## src/rtl/multi_channel_msg_queue_if.sv

```systemverilog
// Handshake bundle for multi_channel_msg_queue: per-channel write ports,
// one registered read port, and per-channel occupancy/almost-full status.
//   master: producers/consumer side (drives wr_valid, wr_data, rd_ready)
//   slave : queue side (drives wr_ready, rd_*, level, almost_full)
interface multi_channel_msg_queue_if #(
    parameter int MSG_WIDTH  = 8,
    parameter int DEPTH_LOG2 = 3,
    parameter int NUM_CH     = 2
);
    localparam int CH_W = $clog2(NUM_CH);
    localparam int PW   = DEPTH_LOG2 + 1;

    logic [NUM_CH-1:0]           wr_valid;
    logic [NUM_CH*MSG_WIDTH-1:0] wr_data;
    logic [NUM_CH-1:0]           wr_ready;
    logic                        rd_valid;
    logic [MSG_WIDTH-1:0]        rd_data;
    logic [CH_W-1:0]             rd_ch;
    logic                        rd_ready;
    logic [NUM_CH*PW-1:0]        level;
    logic [NUM_CH-1:0]           almost_full;

    modport master (
        output wr_valid, wr_data, rd_ready,
        input  wr_ready, rd_valid, rd_data, rd_ch, level, almost_full
    );

    modport slave (
        input  wr_valid, wr_data, rd_ready,
        output wr_ready, rd_valid, rd_data, rd_ch, level, almost_full
    );
endinterface

```

## src/rtl/multi_channel_msg_queue.sv

```systemverilog
// NUM_CH circular FIFOs drained by an arbiter into one registered output.
// Ports: clock, reset_n (async active-low), bus (slave modport of
// multi_channel_msg_queue_if). Macro QUEUE_STRICT_PRIO_EN selects a
// fixed-priority arbiter (lowest index wins); default is round-robin.
module multi_channel_msg_queue #(
    parameter int MSG_WIDTH   = 8,
    parameter int DEPTH_LOG2  = 3,
    parameter int NUM_CH      = 2,
    parameter int AFULL_LEVEL = 6
) (
    input  logic                     clock,
    input  logic                     reset_n,
    multi_channel_msg_queue_if.slave bus
);
    localparam int DEPTH = 1 << DEPTH_LOG2;
    localparam int PW    = DEPTH_LOG2 + 1;
    localparam int CH_W  = $clog2(NUM_CH);

    typedef logic [PW-1:0] ptr_t;

    ptr_t                 wr_ptr_q [NUM_CH];
    ptr_t                 wr_ptr_d [NUM_CH];
    ptr_t                 rd_ptr_q [NUM_CH];
    ptr_t                 rd_ptr_d [NUM_CH];
    logic [MSG_WIDTH-1:0] mem_q    [NUM_CH][DEPTH];

    logic                 rd_valid_q, rd_valid_d;
    logic [MSG_WIDTH-1:0] rd_data_q, rd_data_d;
    logic [CH_W-1:0]      rd_ch_q, rd_ch_d;
`ifndef QUEUE_STRICT_PRIO_EN
    logic [CH_W-1:0]      last_grant_q, last_grant_d;
`endif

    ptr_t              lvl [NUM_CH];
    logic [NUM_CH-1:0] full;
    logic [NUM_CH-1:0] empty;
    logic [NUM_CH-1:0] push;
    logic              load;
    logic              gnt_found;
    logic [CH_W-1:0]   gnt_idx;

    // Wrap bit makes wr-rd a true occupancy count (0..DEPTH).
    for (genvar c = 0; c < NUM_CH; c++) begin : g_ch
        assign lvl[c]   = wr_ptr_q[c] - rd_ptr_q[c];
        assign full[c]  = (lvl[c] == ptr_t'(DEPTH));
        assign empty[c] = (lvl[c] == '0);
        assign push[c]  = bus.wr_valid[c] & ~full[c];
        assign bus.level[c*PW +: PW] = lvl[c];
        assign bus.almost_full[c]    = (lvl[c] >= ptr_t'(AFULL_LEVEL));
    end

    assign bus.wr_ready = ~full;
    assign bus.rd_valid = rd_valid_q;
    assign bus.rd_data  = rd_data_q;
    assign bus.rd_ch    = rd_ch_q;

    assign load = ~rd_valid_q | bus.rd_ready;

    // Arbiter looks at pre-write occupancy, so a fresh write is never
    // visible on rd_* until one edge after it is accepted.
    always_comb begin
        gnt_found = 1'b0;
        gnt_idx   = '0;
`ifdef QUEUE_STRICT_PRIO_EN
        for (int c = NUM_CH - 1; c >= 0; c--) begin
            if (!empty[c]) begin
                gnt_found = 1'b1;
                gnt_idx   = CH_W'(c);
            end
        end
`else
        // Scan backwards so the last hit is the nearest after last_grant.
        for (int i = NUM_CH; i >= 1; i--) begin
            if (!empty[(int'(last_grant_q) + i) % NUM_CH]) begin
                gnt_found = 1'b1;
                gnt_idx   = CH_W'((int'(last_grant_q) + i) % NUM_CH);
            end
        end
`endif
    end

    always_comb begin
        wr_ptr_d   = wr_ptr_q;
        rd_ptr_d   = rd_ptr_q;
        rd_valid_d = rd_valid_q;
        rd_data_d  = rd_data_q;
        rd_ch_d    = rd_ch_q;
`ifndef QUEUE_STRICT_PRIO_EN
        last_grant_d = last_grant_q;
`endif
        for (int c = 0; c < NUM_CH; c++) begin
            if (push[c]) begin
                wr_ptr_d[c] = wr_ptr_q[c] + ptr_t'(1);
            end
        end
        if (load) begin
            rd_valid_d = gnt_found;
            if (gnt_found) begin
                rd_ptr_d[gnt_idx] = rd_ptr_q[gnt_idx] + ptr_t'(1);
                rd_data_d = mem_q[gnt_idx][rd_ptr_q[gnt_idx][DEPTH_LOG2-1:0]];
                rd_ch_d   = gnt_idx;
`ifndef QUEUE_STRICT_PRIO_EN
                last_grant_d = gnt_idx;
`endif
            end
        end
    end

    always_ff @(posedge clock or negedge reset_n) begin
        if (!reset_n) begin
            for (int c = 0; c < NUM_CH; c++) begin
                wr_ptr_q[c] <= '0;
                rd_ptr_q[c] <= '0;
            end
            rd_valid_q <= 1'b0;
            rd_data_q  <= '0;
            rd_ch_q    <= '0;
`ifndef QUEUE_STRICT_PRIO_EN
            last_grant_q <= CH_W'(NUM_CH - 1);
`endif
        end else begin
            wr_ptr_q   <= wr_ptr_d;
            rd_ptr_q   <= rd_ptr_d;
            rd_valid_q <= rd_valid_d;
            rd_data_q  <= rd_data_d;
            rd_ch_q    <= rd_ch_d;
`ifndef QUEUE_STRICT_PRIO_EN
            last_grant_q <= last_grant_d;
`endif
        end
    end

    // Storage holds no control state, so it is left unreset.
    always_ff @(posedge clock) begin
        for (int c = 0; c < NUM_CH; c++) begin
            if (push[c]) begin
                mem_q[c][wr_ptr_q[c][DEPTH_LOG2-1:0]] <=
                    bus.wr_data[c*MSG_WIDTH +: MSG_WIDTH];
            end
        end
    end
endmodule

```

## src/flat_wrapper.sv

```systemverilog
// flat-port wrapper written by rule: the top's interface ports become plain ports
module multi_channel_msg_queue_flat 
#(
    parameter int MSG_WIDTH   = 8,
    parameter int DEPTH_LOG2  = 3,
    parameter int NUM_CH      = 2,
    parameter int AFULL_LEVEL = 6
)
  (clock, reset_n, bus_wr_valid, bus_wr_data, bus_rd_ready, bus_wr_ready, bus_rd_valid, bus_rd_data, bus_rd_ch, bus_level, bus_almost_full);
  multi_channel_msg_queue_if #(.MSG_WIDTH(MSG_WIDTH), .DEPTH_LOG2(DEPTH_LOG2), .NUM_CH(NUM_CH)) bus_i ();
  input  logic clock;
  input  logic reset_n;
  input wire logic [$bits(bus_i.wr_valid)-1:0] bus_wr_valid;
  input wire logic [$bits(bus_i.wr_data)-1:0] bus_wr_data;
  input wire logic [$bits(bus_i.rd_ready)-1:0] bus_rd_ready;
  output wire logic [$bits(bus_i.wr_ready)-1:0] bus_wr_ready;
  output wire logic [$bits(bus_i.rd_valid)-1:0] bus_rd_valid;
  output wire logic [$bits(bus_i.rd_data)-1:0] bus_rd_data;
  output wire logic [$bits(bus_i.rd_ch)-1:0] bus_rd_ch;
  output wire logic [$bits(bus_i.level)-1:0] bus_level;
  output wire logic [$bits(bus_i.almost_full)-1:0] bus_almost_full;
  assign bus_i.wr_valid = bus_wr_valid;
  assign bus_i.wr_data = bus_wr_data;
  assign bus_i.rd_ready = bus_rd_ready;
  assign bus_wr_ready = bus_i.wr_ready;
  assign bus_rd_valid = bus_i.rd_valid;
  assign bus_rd_data = bus_i.rd_data;
  assign bus_rd_ch = bus_i.rd_ch;
  assign bus_level = bus_i.level;
  assign bus_almost_full = bus_i.almost_full;
  multi_channel_msg_queue #(.MSG_WIDTH(MSG_WIDTH), .DEPTH_LOG2(DEPTH_LOG2), .NUM_CH(NUM_CH), .AFULL_LEVEL(AFULL_LEVEL)) u_core (.clock(clock), .reset_n(reset_n), .bus(bus_i));
endmodule
```

## config.mk

```make
export PLATFORM = asap7
export DESIGN_NAME = multi_channel_msg_queue_flat
export DESIGN_NICKNAME = d
export VERILOG_FILES = /design/src/rtl/multi_channel_msg_queue_if.sv /design/src/rtl/multi_channel_msg_queue.sv /design/src/flat_wrapper.sv
export SDC_FILE = /design/constraint.sdc
export NUM_CORES = 1
export LEC_CHECK = 0
export BUFFER_PORTS_ARGS = -buffer_cell BUFx2_ASAP7_75t_R
export CAP_MARGIN = 20
export CORE_ASPECT_RATIO = 1.2
export CORE_MARGIN = 3
export CORE_UTILIZATION = 50
export CORNER = BC
export CTS_BUF_LIST = BUFx4_ASAP7_75t_R
export CTS_CLUSTER_SIZE = 40
export DETAILED_ROUTE_END_ITERATION = 10
export MAX_ROUTING_LAYER = M5
export PLACE_DENSITY_LB_ADDON = 0.08
export SLEW_MARGIN = 20
export SYNTH_ARGS = -nofsm -noshare
export SYNTH_HDL_FRONTEND = slang
export SYNTH_SLANG_ARGS = --single-unit
```

## constraint.sdc

```tcl
# times in ps, capacitances in fF
create_clock -name clock -period 401 [get_ports clock]
set_clock_uncertainty 15 [all_clocks]
set_input_delay 0 -clock clock [delete_from_list [all_inputs] [get_ports clock]]
set_output_delay 0 -clock clock [all_outputs]
set_load 3 [all_outputs]
```

Yosys cells after proc, flatten, opt, wreduce, memory -nomap -nowiden. Memories as Yosys holds them, arrays and structs flattened. Index checks and enable logic that the tools add are counted.

Input port bits: 21. Memories kept: 1. Memory bits (writable): 128. Register bits after elaboration: 27.

Memories: u_core.mem_q (depth 2, width 64, rd ports 1, clocked after memory_dff 0, write ports 2, line multi_channel_msg_queue.sv:25) `logic [MSG_WIDTH-1:0] mem_q [NUM_CH][DEPTH];`.

Add/sub/neg operators: 7. Bitwise operators: 13. Multiplexer cells: 27. Equality and inequality tests: 2. $lt $le $gt $ge: 11. Reduce and logical (&&, ||, !) cells: 6.

Operators by type and width (number): two-way mux 64 bit (2); demux 8 bit (select 3 bit) (2); two-way mux 8 bit (4); binary-select mux 8 bit (select 3 bit) (1); two-way mux 4 bit (4); adder 4 x 1 -> 4 bit (second input constant) (3); >= comparator 4 bit (second input constant) (3); two-way mux 1 bit (12); NOT 3 -> 4 bit (3); bitwise mux 8 bit (1); == test 4 bit (second input constant) (2); >= comparator 4 x 3 -> 1 bit (second input constant) (2); logical NOT 4 bit (2); < comparator 4 x 1 -> 1 bit (second input constant) (2); subtractor 4 bit (2); < comparator 2 x 3 -> 1 bit (second input constant) (2); demux 4 bit (select 1 bit) (1); logical AND 1 bit (3); NOT 1 bit (3); adder 1 bit (second input constant) (2); bitwise AND 1 bit (2); bitwise AND 1 bit (first input constant) (2); >= comparator 2 bit (second input constant) (1); < comparator 2 x 1 -> 1 bit (second input constant) (1); other kinds (4) (4).

Logic depth before layout (Yosys ltp). Gate-level depths: netlist of run 1.

Depth after elaboration: 15. Depth in mapped cells: 16.

Worst setup path before layout of run 1. OpenSTA, ideal clock, no wires.

Kind: reg-to-reg. Start: register u_core.rd_ptr_q[0] (netlist bit). End: register u_core.rd_data_q[3], in the netlist u_core.bus.rd_data[3]. Arrival time: 384.8 ps. Period minus slack after synthesis: 405.7 ps. Data required time: 380.1 ps. Cell stages (with the launch flop): 17. Setup slack: -4.7 ps. Setup time: 5.9 ps. Cell sequence: DFFASRHQNx1 -> INVx1 -> BUFx2 -> AND2x2 -> FAx1 -> FAx1 -> XNOR2x1 -> XNOR2x1 -> OR3x1 -> NAND2x1 -> OA21x2 -> BUFx3 -> BUFx3 -> NAND2x1 -> AO33x2 -> OR4x1 -> OA211x2.

Cells in the longest elaborated chain, start to end: 15.

RTL lines: start: declaration (line multi_channel_msg_queue.sv:23) `ptr_t rd_ptr_q [NUM_CH];`; start signal: assignment (line multi_channel_msg_queue.sv:123) `rd_ptr_q <= rd_ptr_d;`; subtractor 4 bit (*) (line multi_channel_msg_queue.sv:44) `assign lvl[c] = wr_ptr_q[c] - rd_ptr_q[c];`; via bus_level[7] (line flat_wrapper.sv:20) `output wire logic [$bits(bus_i.level)-1:0] bus_level;`; logical NOT 4 bit (*) (line multi_channel_msg_queue.sv:46) `assign empty[c] = (lvl[c] == '0);`; two-way mux 1 bit (not written as such) (3 in series) (line multi_channel_msg_queue.sv:74) `if (!empty[(int'(last_grant_q) + i) % NUM_CH]) begin`; two-way mux 1 bit (2 in series) (line multi_channel_msg_queue.sv:74); NOT 1 -> 2 bit (not written as such) (line multi_channel_msg_queue.sv:100) `rd_data_d = mem_q[gnt_idx][rd_ptr_q[gnt_idx][DEPTH_LOG2-1:0]];`; two-way mux 4 bit (3 in series); NOT 3 -> 4 bit (not written as such) (line multi_channel_msg_queue.sv:100); binary-select mux 8 bit (select 3 bit) (line multi_channel_msg_queue.sv:100); two-way mux 8 bit (not written as such) (2 in series) (line multi_channel_msg_queue.sv:100); end signal: assignment (line multi_channel_msg_queue.sv:125) `rd_data_q <= rd_data_d;`; end: declaration (line multi_channel_msg_queue.sv:28) `logic [MSG_WIDTH-1:0] rd_data_q, rd_data_d;`.

The timed path passes the listed nets; every way through them passes the cells marked *. The select of a mux whose other input is x is not followed. A chain may end at the register's enable or synchronous reset.

Worst setup path in the final report of run 1.
Start: register u_core.rd_ptr_q[0] (netlist bit). End: register u_core.rd_data_q[6], in the netlist u_core.bus.rd_data[6].

Cells in the longest elaborated chain, start to end: 15.

RTL lines (line): subtractor 4 bit (multi_channel_msg_queue.sv:44); logical NOT 4 bit (multi_channel_msg_queue.sv:46); two-way mux 1 bit (not written as such) (3 in series) (multi_channel_msg_queue.sv:74); two-way mux 1 bit (2 in series) (multi_channel_msg_queue.sv:74); NOT 1 -> 2 bit (not written as such) (multi_channel_msg_queue.sv:100); two-way mux 4 bit (3 in series); NOT 3 -> 4 bit (not written as such) (multi_channel_msg_queue.sv:100); binary-select mux 8 bit (select 3 bit) (multi_channel_msg_queue.sv:100); two-way mux 8 bit (not written as such) (2 in series) (multi_channel_msg_queue.sv:100).

Parallel ways exist; a longest one is shown, timed or not. The select of a mux whose other input is x is not followed.

==> results.md, run 1 <==
Critical path:
- The signal on the critical path passes through INVx1, AND2x2, FAx1, FAx1, XNOR2x1, XNOR2x1, OR3x2, NAND2x2, OAI21x1, AO21x1, OA211x2, OR4x1, OA211x2.
- In this design, the stage delay of the slowest critical-path cell is 45 ps.
- The setup check on the worst reg-to-reg path leaves a slack of 2 ps.
- The launching point of the worst reg2reg path is u_core.rd_ptr_q[0]$_DFFE_PN0P_.
- The kind of end point of the critical path is a register.
- Measured in cells, the most critical reg-to-reg path has a length of 13.
- The data required time of the worst path is roughly 440 ps.
- The endpoint identified for the worst register-to-register timing path is u_core.bus.rd_data[6]$_DFFE_PN0P_.
- The setup path with the least slack is of type reg -> reg.
- The cell at the slowest stage of the critical path is DFFASRHQNx1_ASAP7_75t_R.
- The data arrival at the endpoint of the critical path is between 400 and 500 ps.
- Of all nets on the critical path, the largest fanout is 11.
- The startpoint type of the worst setup path is a register.

Synthesis:
- The cell count after synthesis came out at 829.
- Of the synthesized area, sequential elements account for 0.4331.
- Synthesis instantiated 37 different standard cells from the library.
- The mean instance size in the synthesized netlist is 0.1325 µm².
- For this run, the number of Yosys warnings is 1.
- Of all cell types, the one taking the most synthesized area is DFFHQNx1_ASAP7_75t_R.
- The synthesized area is ~110 µm².
- Yosys attributes the largest share of cell area to DFFHQNx1_ASAP7_75t_R 34%, AO21x1_ASAP7_75t_R 11%, NOR2x1_ASAP7_75t_R 10%.
- The area share of the largest cell type after synthesis is 0.3399.
- The total of flip-flops plus latches after synthesis is 155.
- The fraction of registers with async set or reset after synthesis is 0.1742.
- The most used flip-flop cell after synthesis is DFFHQNx1_ASAP7_75t_R.

STA:
- For the pin with the worst max-slew slack, the measured transition is 117.8 ps.
- The count of final hold-check violations is 0.
- Headroom to the max-slew limit came out at 0.6318.
- The clock period could shrink to 398.5 ps.
- The smallest setup slack after layout is 2.473 ps.
- The count of pins over their slew limit is 0.
- Setup violations remaining at the end of the flow were counted as 0.
- Setup repair after global routing could not meet its margin everywhere.
- In the finished design, the share of the clock period the worst path needs comes to 0.9938.
- Timing would allow up to 2.509 GHz.

Routing:
- The number of DRC violations after detailed-routing iteration 0 is 120.
- Across all layers, the routed design uses ~7600 vias.
- The wire length reported by the detailed router is 2352 µm.
- The first detailed-routing pass took 4 iterations.
- The post-detailed-route via-to-cell ratio is 6.794.
- The count of nets left with antenna violations once routing finished came out at 0.
- After detailed routing, the number of remaining DRC violations is 0.
- After detailed routing, the average wire length per cell comes to approximately 2.1 µm.

Final layout:
- Of the cells placed in the final design, the portion with a size suffix greater than 1 is 0.3377.
- The final net count is 1011.
- Compared with the post-synthesis result, the final layout area differs by 14.51%.
- The final design area excluding fillers is 125.8 µm².
- The commonest non-fill, non-tap cell in the layout is BUFx2_ASAP7_75t_R.
- In the layout the commonest cells are 159 x BUFx2_ASAP7_75t_R, 142 x AO21x1_ASAP7_75t_R, 131 x NOR2x1_ASAP7_75t_R.
- The final cell count without fillers is 1116.
- The number of antenna repair diodes is 0.

Clocking:
- The clock tree buffer depth is 2.
- The library cell used as clock root buffer is BUFx4_ASAP7_75t_R.
- Once the clock tree was built, the setup fixing pass inserted 0 buffers.
- TritonCTS built the clock tree.
- After clock tree synthesis, the clock-pin slew on the worst setup and hold paths is 20 ps.
- The clock sink count is 155.
- The clock latency at the later pin of the worst-skew pair is 57 ps.
- Clock tree synthesis inserted a total of 17 buffers.
- The level count of the clock H-tree is 4.

Place:
- The HPWL after detailed placement is 1702 µm.
- The pre-CTS setup slack is 13.74 ps.
- Including well taps, the total number of placed cells is just under 1000.
- The placed cell area is 114.3 µm².
- The routability-driven placement congestion ratio is 0.6135.
- Input and output buffers added on the ports amount to 42.

Floorplanning:
- The initial utilization of the core area, before any placement, comes to 0.5106.
- The total die area is 434.2 µm².
- The area of the core region is 215.1 µm².
- The horizontal die dimension is 19.53 µm.
- The height of the die is 22.23 µm.
- The top-level I/O count is 43.
- The placement row count is 59.

Global route:
- Summed over all layers, the global routing overflow is 0.
- The aggregate global-route resource usage is 0.08337.
- The number of global-route vias before repair is 6960.
- The first global-routing pass estimated 3639 µm of wire.
- The pin count of the biggest net entering global routing is 37.

Hold path:
- The end point of the most critical hold path is u_core.wr_ptr_q[4]$_DFFE_PN0P_.
- The path class of the tightest hold or removal check is in -> reg.
- The worst hold path begins at bus_wr_valid[0].
- Counting instances, the worst hold path has a depth of 7.

Job:
- The max-cap check violation count is 0.

Run status:
- The run finished with clean final reports.
synth_stat cells, types with 4 or more instances:
master,number
OR3x1_ASAP7_75t_R,22
XNOR2x1_ASAP7_75t_R,4
INVx1_ASAP7_75t_R,46
AO21x1_ASAP7_75t_R,142
AO33x2_ASAP7_75t_R,4
OA21x2_ASAP7_75t_R,14
OA211x2_ASAP7_75t_R,39
AND3x1_ASAP7_75t_R,19
OR4x1_ASAP7_75t_R,13
BUFx3_ASAP7_75t_R,11
AND2x2_ASAP7_75t_R,23
XOR2x2_ASAP7_75t_R,5
NOR2x1_ASAP7_75t_R,131
AOI21x1_ASAP7_75t_R,7
OR2x2_ASAP7_75t_R,18
NAND2x1_ASAP7_75t_R,61
DFFHQNx1_ASAP7_75t_R,128
OAI21x1_ASAP7_75t_R,16
NAND3x1_ASAP7_75t_R,7
BUFx2_ASAP7_75t_R,52
DFFASRHQNx1_ASAP7_75t_R,27
XNOR2x2_ASAP7_75t_R,14
per-layer routing:
layer,share of wire,track usage,wire [µm]
M7,0,-,0
M6,0,-,0
M5,0.027,0.01735,63
M4,0.085,0.01828,199
M3,0.49,0.1296,1150
M2,0.40,0.1448,938
stage by stage:
step	utilization	hold slack, ps	setup TNS (ps)
after global placement	0.5315	1.081	0
after detailed placement	0.5315	3.405	0
after global routing	0.5847	1.077	-26.04
final	0.5847	3.424	0
after floorplan	-	-40.79	0
after CTS	0.5838	0.5922	0
sequential cells by signal, summed over array words and instances (netlist names):
signal               flops
u_core.bus.rd_data       8
u_core.rd_ptr_q          8
u_core.last_grant_q      1
u_core.mem_q           128
u_core.wr_ptr_q          8
u_core.bus.rd_valid      1
u_core.bus.rd_ch         1
kinds of logic (layout without fill, tap and decap cells):
kind of cell | count (synthesis) | in the layout | share of synthesized area
other | 1 | 27 | 0.0003983
flip-flops | 155 | 155 | 0.4331
buffers and inverters | 114 | 257 | 0.06691
AO/OA/AOI/OAI | 233 | 233 | 0.2126
adder cells (fa/ha/maj) | 3 | 3 | 0.005576
AND/OR/NAND/NOR | 300 | 300 | 0.2473
XOR/XNOR | 23 | 23 | 0.03412
worst max path at each step:
stage,startpoint,to,depth (start not counted)
2_1_floorplan,u_core.rd_ptr_q[0]$_DFFE_PN0P_,u_core.bus.rd_data[3]$_DFFE_PN0P_,16
3_3_place_gp,u_core.rd_ptr_q[0]$_DFFE_PN0P_,u_core.bus.rd_data[3]$_DFFE_PN0P_,14
3_5_place_dp,u_core.rd_ptr_q[0]$_DFFE_PN0P_,u_core.bus.rd_data[5]$_DFFE_PN0P_,14
4_1_cts,u_core.rd_ptr_q[0]$_DFFE_PN0P_,u_core.bus.rd_data[5]$_DFFE_PN0P_,14
5_1_grt,u_core.rd_ptr_q[0]$_DFFE_PN0P_,u_core.bus.rd_data[4]$_DFFE_PN0P_,14
6_report,u_core.rd_ptr_q[0]$_DFFE_PN0P_,u_core.bus.rd_data[6]$_DFFE_PN0P_,13
timing repair:
action	in CTS	in global routing
setup endpoints to repair	0	3
gates resized for setup	0	3
hold endpoints to repair	178	0
hold buffers	117	0
final cells by class:
class,count,area [µm²]
Multi-Input combinational cell,559,55.00
Inverter,48,2.172
Tie cell,27,1.181
Timing Repair Buffer,179,13.68
Tap cell,118,3.441
Fill cell,1163,89.30
Sequential cell,155,47.56
Clock buffer,17,1.735
Clock inverter,13,0.9914
worst max-delay path: cells and delay by family, from the launching register on:
family | cells | cell delay, ps
flip-flops | 1 | 45
XOR/XNOR | 2 | 46
adder cells (fa/ha/maj) | 2 | 44
AND/OR/NAND/NOR | 4 | 93
buffers and inverters | 1 | 9
AO/OA/AOI/OAI | 4 | 135
Power of run 1 is left out: the tool's default activity adds up to more than one toggle a clock period on the data nets, which glitch-free logic cannot reach.
==> run 2: changes to the inputs <==
--- a/config.mk
+++ b/config.mk
@@ -7,7 +7,7 @@
 export LEC_CHECK = 0
 export BUFFER_PORTS_ARGS = -buffer_cell BUFx2_ASAP7_75t_R
 export CAP_MARGIN = 20
-export CORE_ASPECT_RATIO = 1.2
+export CORE_ASPECT_RATIO = 2
 export CORE_MARGIN = 3
 export CORE_UTILIZATION = 50
 export CORNER = BC
==> results.md, run 2 (synthesized netlist as in run 1, its figures left out) <==
Run status:
- The run finished with clean final reports.

Final layout:
- The area growth from synthesis to final layout is 16.33%.
- The share of layout cells above drive strength 1 is 0.3446 (+0.006879).
- The number of antenna repair diodes is 0 (unchanged).
- The top cell types in the final layout, fill and taps aside, are 162 x BUFx2_ASAP7_75t_R, 141 x AO21x1_ASAP7_75t_R, 131 x NOR2x1_ASAP7_75t_R.
- The number of flip-flops under the largest register name is 128 (unchanged).
- The final design area excluding fillers is 127.8 µm² (+1.6%).
- The commonest non-fill, non-tap cell in the layout is BUFx2_ASAP7_75t_R.
- The final net count is 1021 (+0.99%).

Critical path:
- The launching point of the worst reg2reg path is u_core.rd_ptr_q[0]$_DFFE_PN0P_.
- The largest driver fanout on the critical path came to 16 (+5).
- The worst reg2reg path depth is 15 (+2).
- The startpoint type of the worst setup path is a register.
- The reg-to-reg setup timing slack is 11 ps (+8 ps).
- The signal on the critical path passes through INVx1, AND2x2, FAx1, FAx1, XNOR2x1, XNOR2x1, OR3x2, NAND2x2, BUFx3, OA21x2, BUFx6f, OA211x2, OA21x2, OR4x1, OA211x2.
- The terminus of the critical flop-to-flop path is u_core.bus.rd_data[3]$_DFFE_PN0P_.
- The data required time of the worst path is 439 ps (about the same).
- The critical path in this run is classified as reg -> reg.
- The worst setup path is captured at a register.
- The delay of the slowest critical-path stage is 45 ps (about the same).
- The data arrival at the endpoint of the critical path is 429 ps (-7 ps).
- The cell at the slowest stage of the critical path is DFFASRHQNx1_ASAP7_75t_R.

Floorplanning:
- The starting density of the core is 0.5135 (+0.002856).
- The height of the die is 26.96 µm (+21%).
- The top-level I/O count is 43 (unchanged).
- The total die area was 444.2 µm² (+2.3%).
- The placement row count is 76 (+29%).
- The horizontal die dimension is 16.48 µm (-16%).
- The area of the core region is 213.9 µm² (-0.56%).

STA:
- The transition time of the tightest slew-check pin is 118.2 ps (+0.3581 ps).
- The count of final hold-check violations came to 0 (unchanged).
- The final critical-path share of the clock period was 0.9737 (-0.02009).
- The maximum clock rate was 2.561 GHz (+2.1%).
- The count of pins over their slew limit is 0 (unchanged).
- The smallest setup slack after layout was 10.53 ps (+8.055 ps).
- The final number of setup-violating endpoints is 0 (unchanged).
- The worst relative slew slack is 0.6307 (-0.001119).
- The clock period minus worst slack is 390.5 ps (-8.055 ps).
- Setup repair after global routing left no endpoint under its margin.

Routing:
- The number of nets still failing antenna checks after routing was 0 (unchanged).
- The number of DRC violations after detailed-routing iteration 0 is 170 (+42%).
- The routed length per instance is 2.083 µm (-1.1%).
- The post-detailed-route via-to-cell ratio is 6.546 (-3.7%).
- The wire length reported by the detailed router is 2421 µm (+2.9%).
- The first-pass detailed-route iteration total is 4 (unchanged).
- The final routed DRC violation total is 0 (unchanged).
- The via count of the routed design is 7606 (+0.32%).

Place:
- The pre-CTS setup slack came to -1.975 ps (-15.72 ps).
- The half-perimeter wire length after detailed placement is 1770 µm (+4.0%).
- The count of buffers from port buffering is 42 (unchanged).
- The placed cell area came to 115.7 µm² (+1.2%).
- The routability-driven placement congestion ratio is 0.6637 (+8.2%).

Hold path:
- The path with the worst hold slack has its endpoint at u_core.mem_q[1][63]$_DFFE_PP_.
- The startpoint of the lowest-slack hold path is bus_wr_data[15].
- The worst hold-check path type is in -> reg.
- The count of cells along the worst hold path is 7 (unchanged).

Global route:
- The number of global-route vias before repair is 7262 (+4.3%).
- The pin count of the biggest net entering global routing is 27 (-27%).
- The global-route wire length before repair is 3736 µm (+2.7%).
- The aggregate global-route resource usage is 0.08540 (+0.002038).
- The overflow left after global routing is 0 (unchanged).

Clocking:
- The clock sink count is 155 (unchanged).
- The clock latency at the later pin of the worst-skew pair is 57 ps (about the same).
- The clock tree buffer depth is 2 (unchanged).
- TritonCTS built the clock tree.
- The clock input transition at the sequential cells of the worst setup and hold paths was 20 ps (about the same).
- Clock tree synthesis selected as its root buffer the cell BUFx4_ASAP7_75t_R.
- The level count of the clock H-tree was 4 (unchanged).
- The number of buffers created by CTS is 17 (unchanged).

Job:
- The max-cap check violation count is 0 (unchanged).
## run 2: routing by layer
metal	up-vias	wire, µm	part of all wire	track usage
M6	0	0	0	-
M1	3071	-	-	-
M5	0	85	0.035	0.02306
M2	4122	859	0.35	0.1257
M4	64	143	0.059	0.01738
M7	-	0	0	-
M3	349	1333	0.55	0.1486
## run 2: final cells by class
| cell class | count | area (µm²) |
|---|---|---|
| flip-flops and latches | 155 | 47.56 |
| fillers | 1147 | 86.11 |
| inverters | 48 | 2.158 |
| clock buffers | 19 | 1.939 |
| multi-input cells | 560 | 55.13 |
| repair buffers | 188 | 14.38 |
| clock inverters | 13 | 0.9769 |
| well taps | 152 | 4.432 |
| tie cells | 27 | 1.181 |
## run 2: metrics by stage
step	hold WS, ps	setup TNS, ps	std cells	util
after floorplan	-40.79	0	855	-
after global placement	2.537	0	1007	0.5408
after detailed placement	3.944	-1.975	1007	0.5408
after CTS	4.088	0	1159	0.5959
after global routing	4.980	0	1162	0.5974
final	8.386	0	1162	0.5974
## run 2: what timing repair did
action                     CTS  global route
setup buffers                0             2
setup endpoints to repair    3             7
gates resized for setup      5             1
pin swaps                    0             5
hold buffers               120             0
cloned                       0             1
hold endpoints to repair   178             0
## run 2: worst max-delay path, delay by kind of cell, from the launching register on
family                   cells  cell delay, ps
AO/OA/AOI/OAI                4              99
XOR/XNOR                     2              45
adder cells (fa/ha/maj)      2              45
buffers and inverters        3              51
flip-flops                   1              45
AND/OR/NAND/NOR              4              78
## run 2: worst max-delay path by stage
stage / endpoint / startpoint
floorplan: u_core.bus.rd_data[3]$_DFFE_PN0P_ / u_core.rd_ptr_q[0]$_DFFE_PN0P_
global placement: u_core.bus.rd_data[5]$_DFFE_PN0P_ / u_core.rd_ptr_q[0]$_DFFE_PN0P_
detailed placement: u_core.bus.rd_data[5]$_DFFE_PN0P_ / u_core.rd_ptr_q[0]$_DFFE_PN0P_
CTS: u_core.bus.rd_data[5]$_DFFE_PN0P_ / u_core.rd_ptr_q[0]$_DFFE_PN0P_
global route: u_core.bus.rd_data[3]$_DFFE_PN0P_ / u_core.rd_ptr_q[0]$_DFFE_PN0P_
finish: u_core.bus.rd_data[3]$_DFFE_PN0P_ / u_core.rd_ptr_q[0]$_DFFE_PN0P_
Power of run 2 is left out for the same reason.
==> run 3: changes to the inputs <==
--- a/config.mk
+++ b/config.mk
@@ -9,9 +9,9 @@
 export CAP_MARGIN = 20
 export CORE_ASPECT_RATIO = 2
 export CORE_MARGIN = 3
-export CORE_UTILIZATION = 50
+export CORE_UTILIZATION = 40
 export CORNER = BC
-export CTS_BUF_LIST = BUFx4_ASAP7_75t_R
+export CTS_BUF_LIST = BUFx8_ASAP7_75t_R
 export CTS_CLUSTER_SIZE = 40
 export DETAILED_ROUTE_END_ITERATION = 10
 export MAX_ROUTING_LAYER = M5
==> results.md, run 3 (synthesized netlist as in run 1, its figures left out) <==
Routing:
- The final routed DRC violation total is 0 (unchanged).
- The wire length reported by the detailed router is 2531 µm (+4.5%).
- The wire length on M3 was 1357 µm (+1.8%).
- The number of DRC violations after detailed-routing iteration 0 is 149 (-12%).
- The first-pass detailed-route iteration total is 4 (unchanged).
- The sum of routed wire segments on M2 is 958 µm (+12%).
- The post-detailed-route via-to-cell ratio is 6.488 (-0.87%).
- The total length of routed M4 wires is 140 µm (-2.1%).
- The via count of the routed design came to 7546 (-0.79%).
- The routed length per instance is 2.176 µm (+4.5%).
- The number of nets still failing antenna checks after routing is 0 (unchanged).

Global route:
- The global-route wire length before repair came to 3934 µm (+5.3%).
- The pin count of the biggest net entering global routing is 29 (+7.4%).
- The number of global-route vias before repair came to 7221 (-0.56%).
- The aggregate global-route resource usage is 0.07734 (-0.008059).
- The overflow left after global routing came to 0 (unchanged).

Critical path:
- The startpoint type of the worst setup path is a register.
- The data required time of the worst path came to 430 ps (-9 ps).
- The data arrival at the endpoint of the critical path is 420 ps (-9 ps).
- The reg-to-reg setup timing slack is 10 ps (about the same).
- The kind of end point of the critical path is a register.
- The critical path is of the reg -> reg type.
- The largest driver fanout on the critical path came to 28 (+12).

STA:
- The final-layout setup total negative slack is 0 ps (unchanged).
- The final critical-path share of the clock period was 0.9746 (about the same).
- Setup repair after global routing left no endpoint under its margin.
- The count of pins over their slew limit is 0 (unchanged).
- The maximum clock rate is 2.559 GHz (about the same).
- The transition time of the tightest slew-check pin is 122.2 ps (+4.005 ps).
- The clock period minus worst slack is 390.8 ps (+0.3313 ps).
- The final number of setup-violating endpoints is 0 (unchanged).
- The smallest setup slack after layout was 10.20 ps (-0.3313 ps).
- The worst hold slack was 4.347 ps (-4.040 ps).
- The worst relative slew slack is 0.6182 (-0.01252).
- The count of final hold-check violations is 0 (unchanged).

Final layout:
- The area growth from synthesis to layout is 16.83%.
- The final core utilization was 0.4793 (-0.1181).
- In the layout the commonest cells are 142 x AO21x1_ASAP7_75t_R, 139 x BUFx2_ASAP7_75t_R, 131 x NOR2x1_ASAP7_75t_R.
- The final net count is 1004 (-1.7%).
- The number of flip-flops under the largest register name is 128 (unchanged).
- The share of layout cells above drive strength 1 is 0.3313 (-0.01324).
- The count of filler cells inserted in the layout is 1396 (+22%).
- Leaving out fill and tap cells, the most frequent cell in the layout is AO21x1_ASAP7_75t_R.
- The number of antenna repair diodes is 0 (unchanged).

Clocking:
- The number of buffers created by CTS came to 17 (unchanged).
- The clock latency at the later pin of the worst-skew pair is 50 ps (-7 ps).
- The level count of the clock H-tree was 4 (unchanged).
- TritonCTS built the clock tree.
- The clock tree buffer depth is 2 (unchanged).
- The clock input transition at the sequential cells of the worst setup and hold paths is 13 ps (-7 ps).
- The clock sink count came to 155 (unchanged).
- The library cell used as clock root buffer is BUFx8_ASAP7_75t_R.

Run status:
- The run finished with clean final reports.

Floorplanning:
- The starting density of the core is 0.4102 (-0.1033).
- The total die area was 521.4 µm² (+17%).
- The area of the core region is 267.7 µm² (+25%).
- The horizontal die dimension is 17.72 µm (+7.5%).
- The top-level I/O count is 43 (unchanged).
- The height of the die came to 29.43 µm (+9.2%).
- The placement row count came to 85 (+12%).

Place:
- The pre-CTS setup slack is 15.94 ps (+17.91 ps).
- The count of buffers from port buffering came to 42 (unchanged).
- The routability-driven placement congestion ratio is 0.7160 (+7.9%).
- The half-perimeter wire length after detailed placement is 1886 µm (+6.6%).

Job:
- The max-cap check violation count came to 0 (unchanged).

Hold path:
- The worst hold-check path type is in -> async.
run 3: final cells by class:
| cell class | instances | area, µm² | area share |
|---|---|---|---|
| Clock buffer | 19 | 3.324 | 0.02591 |
| Inverter | 48 | 2.158 | 0.01682 |
| Multi-Input combinational cell | 559 | 55.00 | 0.4286 |
| Sequential cell | 155 | 47.56 | 0.3707 |
| Clock inverter | 13 | 0.9331 | 0.007273 |
| Tap cell | 170 | 4.957 | 0.03864 |
| Timing Repair Buffer | 172 | 13.19 | 0.1028 |
| Tie cell | 27 | 1.181 | 0.009205 |
run 3: worst max-delay path, stage by stage (launching register included):
cell and delay [ps]:
DFFASRHQNx1_ASAP7_75t_R 43, INVx1_ASAP7_75t_R 9, AND2x2_ASAP7_75t_R 17, FAx1_ASAP7_75t_R 20, FAx1_ASAP7_75t_R 24, XNOR2x1_ASAP7_75t_R 23, XNOR2x1_ASAP7_75t_R 22, OR3x2_ASAP7_75t_R 35
NAND2x2_ASAP7_75t_R 12, OAI21x1_ASAP7_75t_R 21, BUFx6f_ASAP7_75t_R 25, OA211x2_ASAP7_75t_R 35, OA21x2_ASAP7_75t_R 18, OR4x1_ASAP7_75t_R 26, OA211x2_ASAP7_75t_R 28
run 3: metrics by stage:
stage               cell area (µm²)  instances
floorplan                     111.1        855
global placement              116.7       1031
global route                  128.3       1163
finish                        128.3       1163
CTS                           128.0       1160
detailed placement            116.7       1031
run 3: repair_timing:
item,4_1_cts,5_1_grt
setup endpoints to repair,0,3
hold buffers,97,0
setup buffers,0,3
hold endpoints to repair,179,0
resized for setup,0,0
run 3: metal layers:
layer | GRT usage | vias up | share of wire
M1 | - | 3034 | -
M2 | 0.1174 | 4195 | 0.38
M3 | 0.1323 | 270 | 0.54
M4 | 0.01722 | 47 | 0.055
M5 | 0.01887 | 0 | 0.029
M6 | - | 0 | 0
M7 | - | - | 0
run 3: path summary, 6_finish.rpt:
path / end / from / cells after the start
worst max-delay path: u_core.bus.rd_data[3]$_DFFE_PN0P_ / u_core.rd_ptr_q[0]$_DFFE_PN0P_ / 14
worst min-delay path: u_core.wr_ptr_q[4]$_DFFE_PN0P_ / reset_n / 6
worst max register to register: u_core.bus.rd_data[3]$_DFFE_PN0P_ / u_core.rd_ptr_q[0]$_DFFE_PN0P_ / 14
worst min register to register: u_core.mem_q[0][55]$_DFFE_PP_ / u_core.mem_q[0][55]$_DFFE_PP_ / 1
max in group asynchronous: u_core.last_grant_q$_DFFE_PN1P_ / reset_n / 6
min in group clock: u_core.mem_q[0][53]$_DFFE_PP_ / bus_wr_data[5] / 6
Power of run 3 is left out for the same reason.
